[config.mk]
export PLATFORM = asap7
export DESIGN_NAME = prec_mac_acc
export DESIGN_NICKNAME = d
export VERILOG_FILES = /design/src/rtl/prec_mac_acc.sv
export SDC_FILE = /design/constraint.sdc
export NUM_CORES = 1
export LEC_CHECK = 0
export ABC_AREA = 1
export BUFFER_PORTS_ARGS = -buffer_cell BUFx2_ASAP7_75t_R
export CORE_MARGIN = 1
export CORE_UTILIZATION = 30
export CORNER = TC
export CTS_BUF_LIST = BUFx16f_ASAP7_75t_R
export DETAILED_ROUTE_END_ITERATION = 8
export PLACE_DENSITY = 0.47
export SETUP_SLACK_MARGIN = 40.0
export SYNTH_ARGS = -nofsm -noshare
export SYNTH_HDL_FRONTEND = slang
export SYNTH_SLANG_ARGS = --single-unit
[constraint.sdc]
# times in ps, capacitances in fF
create_clock -name clk -period 1740 [get_ports clk]
set_input_delay 348 -clock clk [delete_from_list [all_inputs] [get_ports clk]]
set_output_delay 348 -clock clk [all_outputs]
set_load 2 [all_outputs]
[src/rtl/prec_mac_acc.sv]
// prec_mac_acc: precision-scalable MAC with grouped accumulation.
// Weight is split into 1/2/4 signed lanes, each saturating into its own slice.
module prec_mac_acc #(
  parameter int AW    = 8,
  parameter int WW    = 8,
  parameter int ACC_W = 56,
  parameter int LEN_W = 8
) (
  input  logic             clk,
  input  logic             rstn,
  input  logic             in_valid,
  output logic             in_ready,
  input  logic [AW-1:0]    a,
  input  logic [WW-1:0]    w,
  input  logic [1:0]       prec,
  input  logic [LEN_W-1:0] len_m1,
  output logic             out_valid,
  input  logic             out_ready,
  output logic [ACC_W-1:0] acc_out,
  output logic [3:0]       sat
);

  typedef enum logic [1:0] {
    IDLE,
    ACC,
    DONE
  } state_t;

  state_t           state;
  logic             rdy;
  logic [1:0]       prec_q;
  logic [LEN_W-1:0] len_q;
  logic [LEN_W:0]   cnt;
  logic [ACC_W-1:0] acc;
  logic             first;
  logic             beat;
  logic [1:0]       mode;
  logic [1:0]       sel;
  logic [ACC_W-1:0] nsum;
  logic [3:0]       nov;
  logic [ACC_W-1:0] nx [3];
  logic [3:0]       ov [3];
  logic signed [AW-1:0] sa;

  assign in_ready = rstn & rdy;
  assign beat     = in_valid & in_ready;
  assign first    = state == IDLE;
  assign sa       = a;
  assign acc_out  = acc;

  // First beat uses live prec; later beats use the latched one.
  assign mode = first ? prec : prec_q;

  always_comb begin
    sel = 2'd0;
    unique case (1'b1)
      mode == 2'b01: sel = 2'd1;
      mode == 2'b10: sel = 2'd2;
      default:       sel = 2'd0;
    endcase
  end

  for (genvar m = 0; m < 3; m++) begin : g_mode
    localparam int K = 1 << m;
    localparam int L = ACC_W / K;
    localparam int Q = WW / K;
    localparam int P = AW + Q;
    logic [ACC_W-1:0] n;
    logic [K-1:0]     o;
    for (genvar i = 0; i < K; i++) begin : g_lane
      logic signed [Q-1:0] wi;
      logic signed [P-1:0] p;
      logic signed [L-1:0] pe;
      logic signed [L-1:0] cur;
      logic signed [L:0]   s;
      assign wi  = w[i*Q +: Q];
      assign p   = P'(sa) * P'(wi);
      assign pe  = L'(p);
      assign cur = acc[i*L +: L];
      assign s   = (L+1)'(cur) + (L+1)'(pe);
      assign o[i] = !first && (s[L] != s[L-1]);
      // Overflow clamps toward the sign of the wide sum.
      assign n[i*L +: L] = first ? pe :
        o[i] ? {s[L], {(L-1){~s[L]}}} :
        s[L-1:0];
    end
    assign nx[m] = n;
    assign ov[m] = 4'(o);
  end

  always_comb begin
    nsum = nx[0];
    nov  = ov[0];
    unique case (1'b1)
      sel == 2'd1: begin
        nsum = nx[1];
        nov  = ov[1];
      end
      sel == 2'd2: begin
        nsum = nx[2];
        nov  = ov[2];
      end
      default: ;
    endcase
  end

  always_ff @(posedge clk) begin
    if (!rstn) begin
      state     <= IDLE;
      rdy       <= 1'b1;
      out_valid <= 1'b0;
      acc       <= '0;
      sat       <= '0;
      cnt       <= '0;
      prec_q    <= '0;
      len_q     <= '0;
    end else begin
      unique case (state)
        IDLE: begin
          if (beat) begin
            prec_q <= prec;
            len_q  <= len_m1;
            acc    <= nsum;
            sat    <= '0;
            cnt    <= (LEN_W+1)'(1);
            if (len_m1 == '0) begin
              state     <= DONE;
              rdy       <= 1'b0;
              out_valid <= 1'b1;
            end else begin
              state <= ACC;
            end
          end
        end
        ACC: begin
          if (beat) begin
            acc <= nsum;
            sat <= sat | nov;
            cnt <= cnt + 1'b1;
            if (cnt == {1'b0, len_q}) begin
              state     <= DONE;
              rdy       <= 1'b0;
              out_valid <= 1'b1;
            end
          end
        end
        DONE: begin
          if (out_ready) begin
            state     <= IDLE;
            rdy       <= 1'b1;
            out_valid <= 1'b0;
          end
        end
        default: state <= IDLE;
      endcase
    end
  end

endmodule

Word level (Yosys, flattened, before mapping). Index checks and enable logic that the tools add are counted.

Bits of input ports: 30. Logic and storage cells: 112. Output and inout port bits: 62. Bits in registers: 83.

Add/sub/neg operators: 8. Muxes and demuxes: 42. Reduce and logical (&&, ||, !) cells: 18. Equal/unequal tests: 19. Multipliers: 7. Bitwise gates (word level): 10.

Operator list (count): $mux W14 (8); $mux W28 (4); $mux W56 (2); $pmux W56 S2 (1); $add A14 B10 Y15 (4); $add A28 B12 Y29 (2); $add A56 B16 Y57 (1); $mul A8 B2 Y10 (4); $mul A8 B4 Y12 (2); $mux W9 (2); $pmux W9 S2 (1); $mul A8 B8 Y16 (1); $pmux W4 S2 (2); $mux W2 (6); $mux W1 (10); $add A9 B1 Y9 const B (1); $eq A9 B8 Y1 (1); $logic_not A8 Y1 (1); $mux W4 (2); $logic_and A1 B1 Y1 (7); $ne A1 B1 Y1 (7); $not A1 Y1 (7); $eq A2 B1 Y1 const B (3); $eq A2 B2 Y1 const B (3); other kinds (16) (22).

Longest topological paths before layout. Gate-level depths: netlist of run 1.

Word-level depth: 9. Gate-level depth with buffers: 39. Depth with buffers taken out: 36.

Worst setup path before layout of run 1. No wires, ideal clock.

Path kind: in2reg. Start: input port w[5]. End: register acc[39] (netlist: acc_out[39]). Buffers on the path: 4. Required time: 1719.4 ps. Setup time: 20.6 ps. Data arrival time: 1376.3 ps. Cell stages on the path: 33. Setup slack: 343.1 ps. Path through: BUFx2 -> BUFx2 -> AND2x2 -> FAx1 -> INVx1 -> FAx1 -> FAx1 -> AND3x1 -> FAx1 -> MAJx2 -> AOI21x1 -> FAx1 -> INVx1 -> FAx1 -> NAND2x1 -> OA21x2 -> AO21x1 -> MAJx2 -> MAJx2 -> AO21x1 -> AND2x2 -> MAJx2 -> AO21x1 -> AO21x1 -> AO21x1 -> XOR2x2 -> NAND3x1 -> OA21x2 -> BUFx2 -> BUFx2 -> NAND2x1 -> AOI21x1 -> AOI21x1.

Cells in the longest elaborated chain, start to end: 7. Elaborated cells on any way between the ends: 22. Those cells by class: add/sub (3); mul (3); eq/ne (3); mux (7); bitwise (3); reduce/logical (3).

Ends and longest elaborated chain: start, declared (line 14) `input logic [WW-1:0] w,`; $mul A8 B8 Y16, or another cell as far along (line 77) `assign p = P'(sa) * P'(wi);`; $add A56 B16 Y57, or another cell as far along (line 80) `assign s = (L+1)'(cur) + (L+1)'(pe);`; $ne A1 B1 Y1 (line 81) `assign o[i] = !first && (s[L] != s[L-1]);`; $logic_and A1 B1 Y1 (line 81); $mux W56, or another cell as far along (line 84) `o[i] ? {s[L], {(L-1){~s[L]}}} :`; $mux W56, or another cell as far along (line 83) `assign n[i*L +: L] = first ? pe :`; $pmux W56 S2 * (line 94) `unique case (1'b1)`; end signal, assigned (line 123) `acc <= nsum;`; end signal, assigned (line 137) `acc <= nsum;`; end, declared (line 34) `logic [ACC_W-1:0] acc;`.

Mark *: on every way between the ends. The rest lies on a longest branch, timed or not. A chain may end at the register's enable or synchronous reset.

Worst setup path in the final report of run 1.
Start: input port w[7]. End: register acc[49] (netlist: acc_out[49]).

Same word-level chain as after synthesis.

==> results of run 1 <==
## per-stage QoR
step / total power [uW] / hold slack [ps] / setup slack [ps] / utilization (%)
6_report: 1120 / 53.9 / 203 / 31.3
5_1_grt: 1170 / 55.8 / 150 / 31.3
4_1_cts: 1120 / 54.4 / 213 / 31.3
3_5_place_dp: 1050 / 54.3 / 147 / 30.9
3_3_place_gp: 1050 / 53.9 / 158 / 30.9
2_1_floorplan: 965 / 51.3 / 343 / -
## path summary, 6_finish.rpt
check	start	end	slack, ps	cells after the start
setup / recovery	w[7]	acc_out[49]$_SDFFE_PN0P_	203	36
hold / removal	sat[3]$_SDFFE_PN0P_	sat[3]$_SDFFE_PN0P_	54	1
setup reg to reg	acc_out[28]$_SDFFE_PN0P_	acc_out[35]$_SDFFE_PN0P_	796	27
hold reg to reg	sat[3]$_SDFFE_PN0P_	sat[3]$_SDFFE_PN0P_	54	1
## final cells by class
type,count,share of cell area [%]
well taps,296,2.70
repair buffers,114,2.77
inverters,438,6.06
multi-input cells,2190,79.7
flip-flops and latches,83,7.56
clock inverters,7,0.291
clock buffers,9,0.902
## power by group through the flow
| stage | Combinational, uW | Sequential, uW | Clock, uW |
|---|---|---|---|
| detailed placement | 973 | 78.9 | 0 |
| floorplan | 893 | 71.5 | 0 |
| finish | 972 | 77.3 | 68.5 |
| global route | 1020 | 77.9 | 71.2 |
| CTS | 975 | 77.4 | 68.9 |
| global placement | 975 | 79.0 | 0 |
## placed cells by master, fill, tap and decap left out, drive strengths merged
cell,instances
OAI21,222
AND2,175
CKINVDC,1
DFFHQN,83
NOR3,5
OAI22,5
BUF,123
AND4,2
AO221,22
NAND3,19
NAND2,257
FA,145
AOI21,220
XOR2,258
OA21,108
AOI211,4
OA211,14
OA31,1
OR4,4
MAJ,16
AOI221,5
XNOR2,56
AND3,48
NOR2,267
AOI22,6
OR2,11
OR5,2
AO22,8
OR3,33
AO32,8
INV,444
AO21,269
## flip-flops by register name, indices dropped and copies added (netlist names)
| signal | count |
|---|---|
| state | 2 |
| prec_q | 2 |
| cnt | 9 |
| rdy | 1 |
| sat | 4 |
| len_q | 8 |
| out_valid | 1 |
| acc_out | 56 |
## per-layer routing
metal,part of all wire [%],routed length (um),up-vias,GRT usage (%)
M1,-,-,8798,-
M4,6.5,581,102,1.71
M7,0,0,-,0
M2,43,3890,13807,22.9
M6,0,0,0,0
M5,1.9,168,0,1.41
M3,48,4330,961,18.1
## cell families (layout without fill, tap and decap cells)
logic type                 Yosys count  in the layout  share of synthesized area [%]
and+or+nand+nor                    823            823                           24.7
adders and majority gates          161            161                           10.2
xor gates and xnor gates           314            314                           16.2
buffers and inverters              580            568                           10.2
AOI/OAI and AO/OA                  892            892                           31.0
DFF                                 83             83                           7.78
## worst max-delay path, delay by kind of cell
family	cells	cell delay (ps)
buffers and inverters	10	316
AOI/OAI and AO/OA	8	197
and+or+nand+nor	12	327
adders and majority gates	4	259
xor gates and xnor gates	2	89
==> run metrics, run 1 <==
first-pass GRT wire length=between 10 and 15 mm; antenna diode count=0; CP Capture Type=flip-flop; Seq/Total Area, Yosys=between 7 and 8%; Fin Setup TNS=0 ps; root buf cell=BUFx16f; I/O pins=92; final-report max-slew violation count=0; cts hold-fix bufs=0; FF+latch area=24.2 um^2; CTS sink cnt=83; die area=around 0.0012 mm^2; post-cts sizing count=0; dpl cells=3121; total CTS buffers=9; slowest CP cell=FAx1; status=finished clean; synth cell count leaders=INVx1, AO21x1, XOR2x2; DRT Wirelength=8.97 mm; CTS tree=done; worst-margin pin slew=240 ps; routability congestion estimate=0.594; Final Critical Period=1537 ps; Cell Area, Placed=316 um^2; Post-Syn Nets=approximately 3000; area of the multi-input gates=255 um^2; Critical Path RT=approximately 1800 ps; worst skew pair latency=57 ps; Main synth FF type=DFFHQNx1; Area Growth Syn to Fin=2.92%; total number of vias=23668; Max FO, Critical Path=40; grt total ovfl=0; RSZ-0062 raised after global routing=false; largest net degree at the start of global routing=61; Max Fclk=651 MHz; PortBufs=91; Hold Crit Class=flip-flop to flip-flop; sw frac=roughly 54%; Mapped Area=approximately 310 um^2; DRC Markers=0; largest area contributor in the netlist=XOR2x2; Yosys cell types=between 40 and 50; H-tree depth=3; WL/cell=2.86 um; post-synthesis cell count=2853; Final Cell Area=320 um^2; Worst IR Drop VDD=975 uV; clock transition at the registers of the reported paths=14 ps; Final period util=88.3%; Psw=599 uW; top-count cell post-synth=INVx1; synth top area cells=XOR2x2, FAx1, OAI21x1, AOI21x1, DFFHQNx1; Pleak=approximately 0.25 uW; Synth top area share=13.2%; Syn Area/Cell=about 0.11 um^2; DP HPWL=7.55 mm; synth warn=1; CP Class=input port to flip-flop; Final Hold Fails=0; First-pass DRT Iterations=4; Post-CTS Setup Bufs=0; Logic pwr share=87.0%; CP arrival=between 1500 and 2000 ps; share of layout cells above drive strength 1=29.0%; Rel. slew slack=25.0%; Largest stage delay, worst path=91 ps; drt first-iter violations=437; Fin Clk Skew=7.57 ps; PwrDens=about 3500 mW/mm^2; vias in the first global route=21332; core box area=0.00102 mm^2; Yosys reg bits=83; nets@finish=3011; ys async rst share=0%; Seq pwr share=6.9%; remaining antenna violation count=0; clock power share=6.1%; Starting Density=30.4%; final setup fails=0; GRT Util Overall=9.11%; DR vias/cell=roughly 7.5; startpoint types=input port; Die X=34.2 um; die height=34.2 um; Crit path top cell by count=INVx1; Max Cap Viol=0; fillers=around 5300; CTS Buffer Depth=2; FP Rows=118; Pint=518 uW; Final Non-Filler Cells=3137
No activity file was read; power rests on OpenSTA's default activity.
==> inputs of run 2 (changes only) <==
--- a/config.mk
+++ b/config.mk
@@ -7,6 +7,7 @@
 export LEC_CHECK = 0
 export ABC_AREA = 1
 export BUFFER_PORTS_ARGS = -buffer_cell BUFx2_ASAP7_75t_R
+export CORE_ASPECT_RATIO = 1.5
 export CORE_MARGIN = 1
 export CORE_UTILIZATION = 30
 export CORNER = TC
==> run 2 against run 1 <==
Net effect:
- clock skew is 0.062 ps lower
- non-clock buffer count is 4 lower
- largest power group unchanged
- power is 0.63% higher
- die area is 0.22% higher
- clock power is 4.7% higher
==> run metrics, run 2 (synthesis results as in run 1) <==
status=finished clean; First-pass DRT Iterations=4; Psw=602 uW; drt first-iter violations=329; commonest non-fill, non-tap cells in the layout=INVx1, AO21x1, XOR2x2; Seq pwr share=6.9%; Final Hold Fails=0; FF-to-FF Start=acc_out[28]$_SDFFE_PN0P_; GRT Util Overall=9.38%; vias in the first global route=21795; remaining antenna violation count=0; antenna diode count=0; FP Rows=between 100 and 150; Logic pwr share=86.7%; commonest non-fill, non-tap cell in the layout=INVx1; total CTS buffers=9; slowest CP cell=FAx1; worst setup path end=acc_out[45]$_SDFFE_PN0P_; DR vias/cell=7.25; Max Cap Viol=0; Max FO, Critical Path=40; Reg-to-Reg End=acc_out[42]$_SDFFE_PN0P_; startpoint types=input port; WHS Path Cells=1; post-cts sizing count=0; Pint=around 520 uW; grt total ovfl=0; PortBufs=between 90 and 100; Die X=28.3 um; CTS sink cnt=between 80 and 90; Final Critical Period=1557 ps; Fin Setup TNS=0 ps; Pleak=roughly 0.25 uW; worst-margin pin slew=~260 ps; CTS Buffer Depth=2; share of layout cells above drive strength 1=between 20% and 30%; root buf cell=BUFx16f; CTS tree=done; final-report max-slew violation count=0; final setup fails=0; I/O pins=92; WL/cell=2.85 um; clock power share=6.4%; Worst IR Drop VDD=just over 1000 uV; Hold Crit Class=flip-flop to flip-flop; FF-to-FF setup slack=around 800 ps; max FFs per register=56; Crit path top cell by count=NOR2x1; Fin Clk Skew=7.51 ps; Area Growth Syn to Fin=3.55%; Starting Density=30.3%; DP HPWL=roughly 7.7 mm; Max Fclk=642 MHz; RSZ-0062 raised after global routing=false; Critical Path RT=between 1500 and 2000 ps; routability congestion estimate=0.597; core box area=0.00103 mm^2; first-pass GRT wire length=between 10 and 15 mm; CP arrival=roughly 1600 ps; Post-CTS Setup Bufs=0; H-tree depth=3; Final period util=89.5%; DRT Wirelength=9.14 mm; CP Capture Type=flip-flop; total power draw=1120 uW; CP Class=input port to flip-flop; worst setup path start=w[3]; die area=~0.0012 mm^2; Worst Reg-to-Reg Cells=27; nets@finish=3007; Largest stage delay, worst path=115 ps; Rel. slew slack=17.4%; worst skew pair latency=55 ps; largest net degree at the start of global routing=65; die height=slightly above 40 um; total number of vias=23186; DRC Markers=0; PwrDens=3490 mW/mm^2; clock transition at the registers of the reported paths=around 13 ps; sw frac=a little over half; cts hold-fix bufs=0
-- run 2: cell count changes in the layout (fill, tap and decap cells not counted), sizes merged --
cell,delta
BUF,-3
INV,-1
-- run 2: critical path, delay by kind of cell --
family | cells | cell delay (ps)
AND/OR/NAND/NOR | 14 | 379
adder cells (fa/ha/maj) | 3 | 301
buffers and inverters | 7 | 294
AO/OA/AOI/OAI | 7 | 172
XOR/XNOR | 1 | 45
-- run 2: power groups by stage --
stage / combinational [uW] / sequential (uW) / clock [uW]
2_1_floorplan: 893 / 71.5 / 0
3_3_place_gp: 979 / 79.1 / 0
3_5_place_dp: 978 / 79.1 / 0
4_1_cts: 980 / 77.5 / 72.4
5_1_grt: 1020 / 78.1 / 74.5
6_report: 976 / 77.4 / 71.7
-- run 2: area by class of cell --
| type | instances | area [um^2] |
|---|---|---|
| flip-flops and latches | 83 | 24.2 |
| fillers | 5280 | 705 |
| clock inverters | 6 | 0.846 |
| multi-input cells | 2190 | 255 |
| repair buffers | 110 | 8.65 |
| clock buffers | 10 | 3.21 |
| inverters | 438 | 19.4 |
| well taps | 363 | 10.6 |
-- run 2: worst min path at each step --
stage / from / end
after floorplan: sat[0]$_SDFFE_PN0P_ / sat[0]$_SDFFE_PN0P_
after global placement: out_valid$_SDFFE_PN0P_ / out_valid$_SDFFE_PN0P_
after detailed placement: out_valid$_SDFFE_PN0P_ / out_valid$_SDFFE_PN0P_
after global routing: sat[3]$_SDFFE_PN0P_ / sat[3]$_SDFFE_PN0P_
after CTS: out_valid$_SDFFE_PN0P_ / out_valid$_SDFFE_PN0P_
final: out_valid$_SDFFE_PN0P_ / out_valid$_SDFFE_PN0P_
-- run 2: through the flow --
stage                     hold WS [ps]  std cells  area [um^2]  utilization, %  setup slack [ps]
final                             53.4       3200          322            31.4               183
after global routing              55.2       3200          322            31.4               124
after CTS                         53.8       3200          322            31.4               202
after detailed placement          53.6       3184          318            31.0               138
after global placement            53.7       3184          318            31.0               140
after floorplan                   51.3       2853          311               -               343
-- run 2: layer usage --
layer	track usage, %	routed length (um)	up-vias
M1	-	-	8785
M2	20.1	3500	13642
M3	22.2	5200	684
M4	1.03	317	75
M5	1.23	123	0
M6	0	0	0
M7	0	0	-
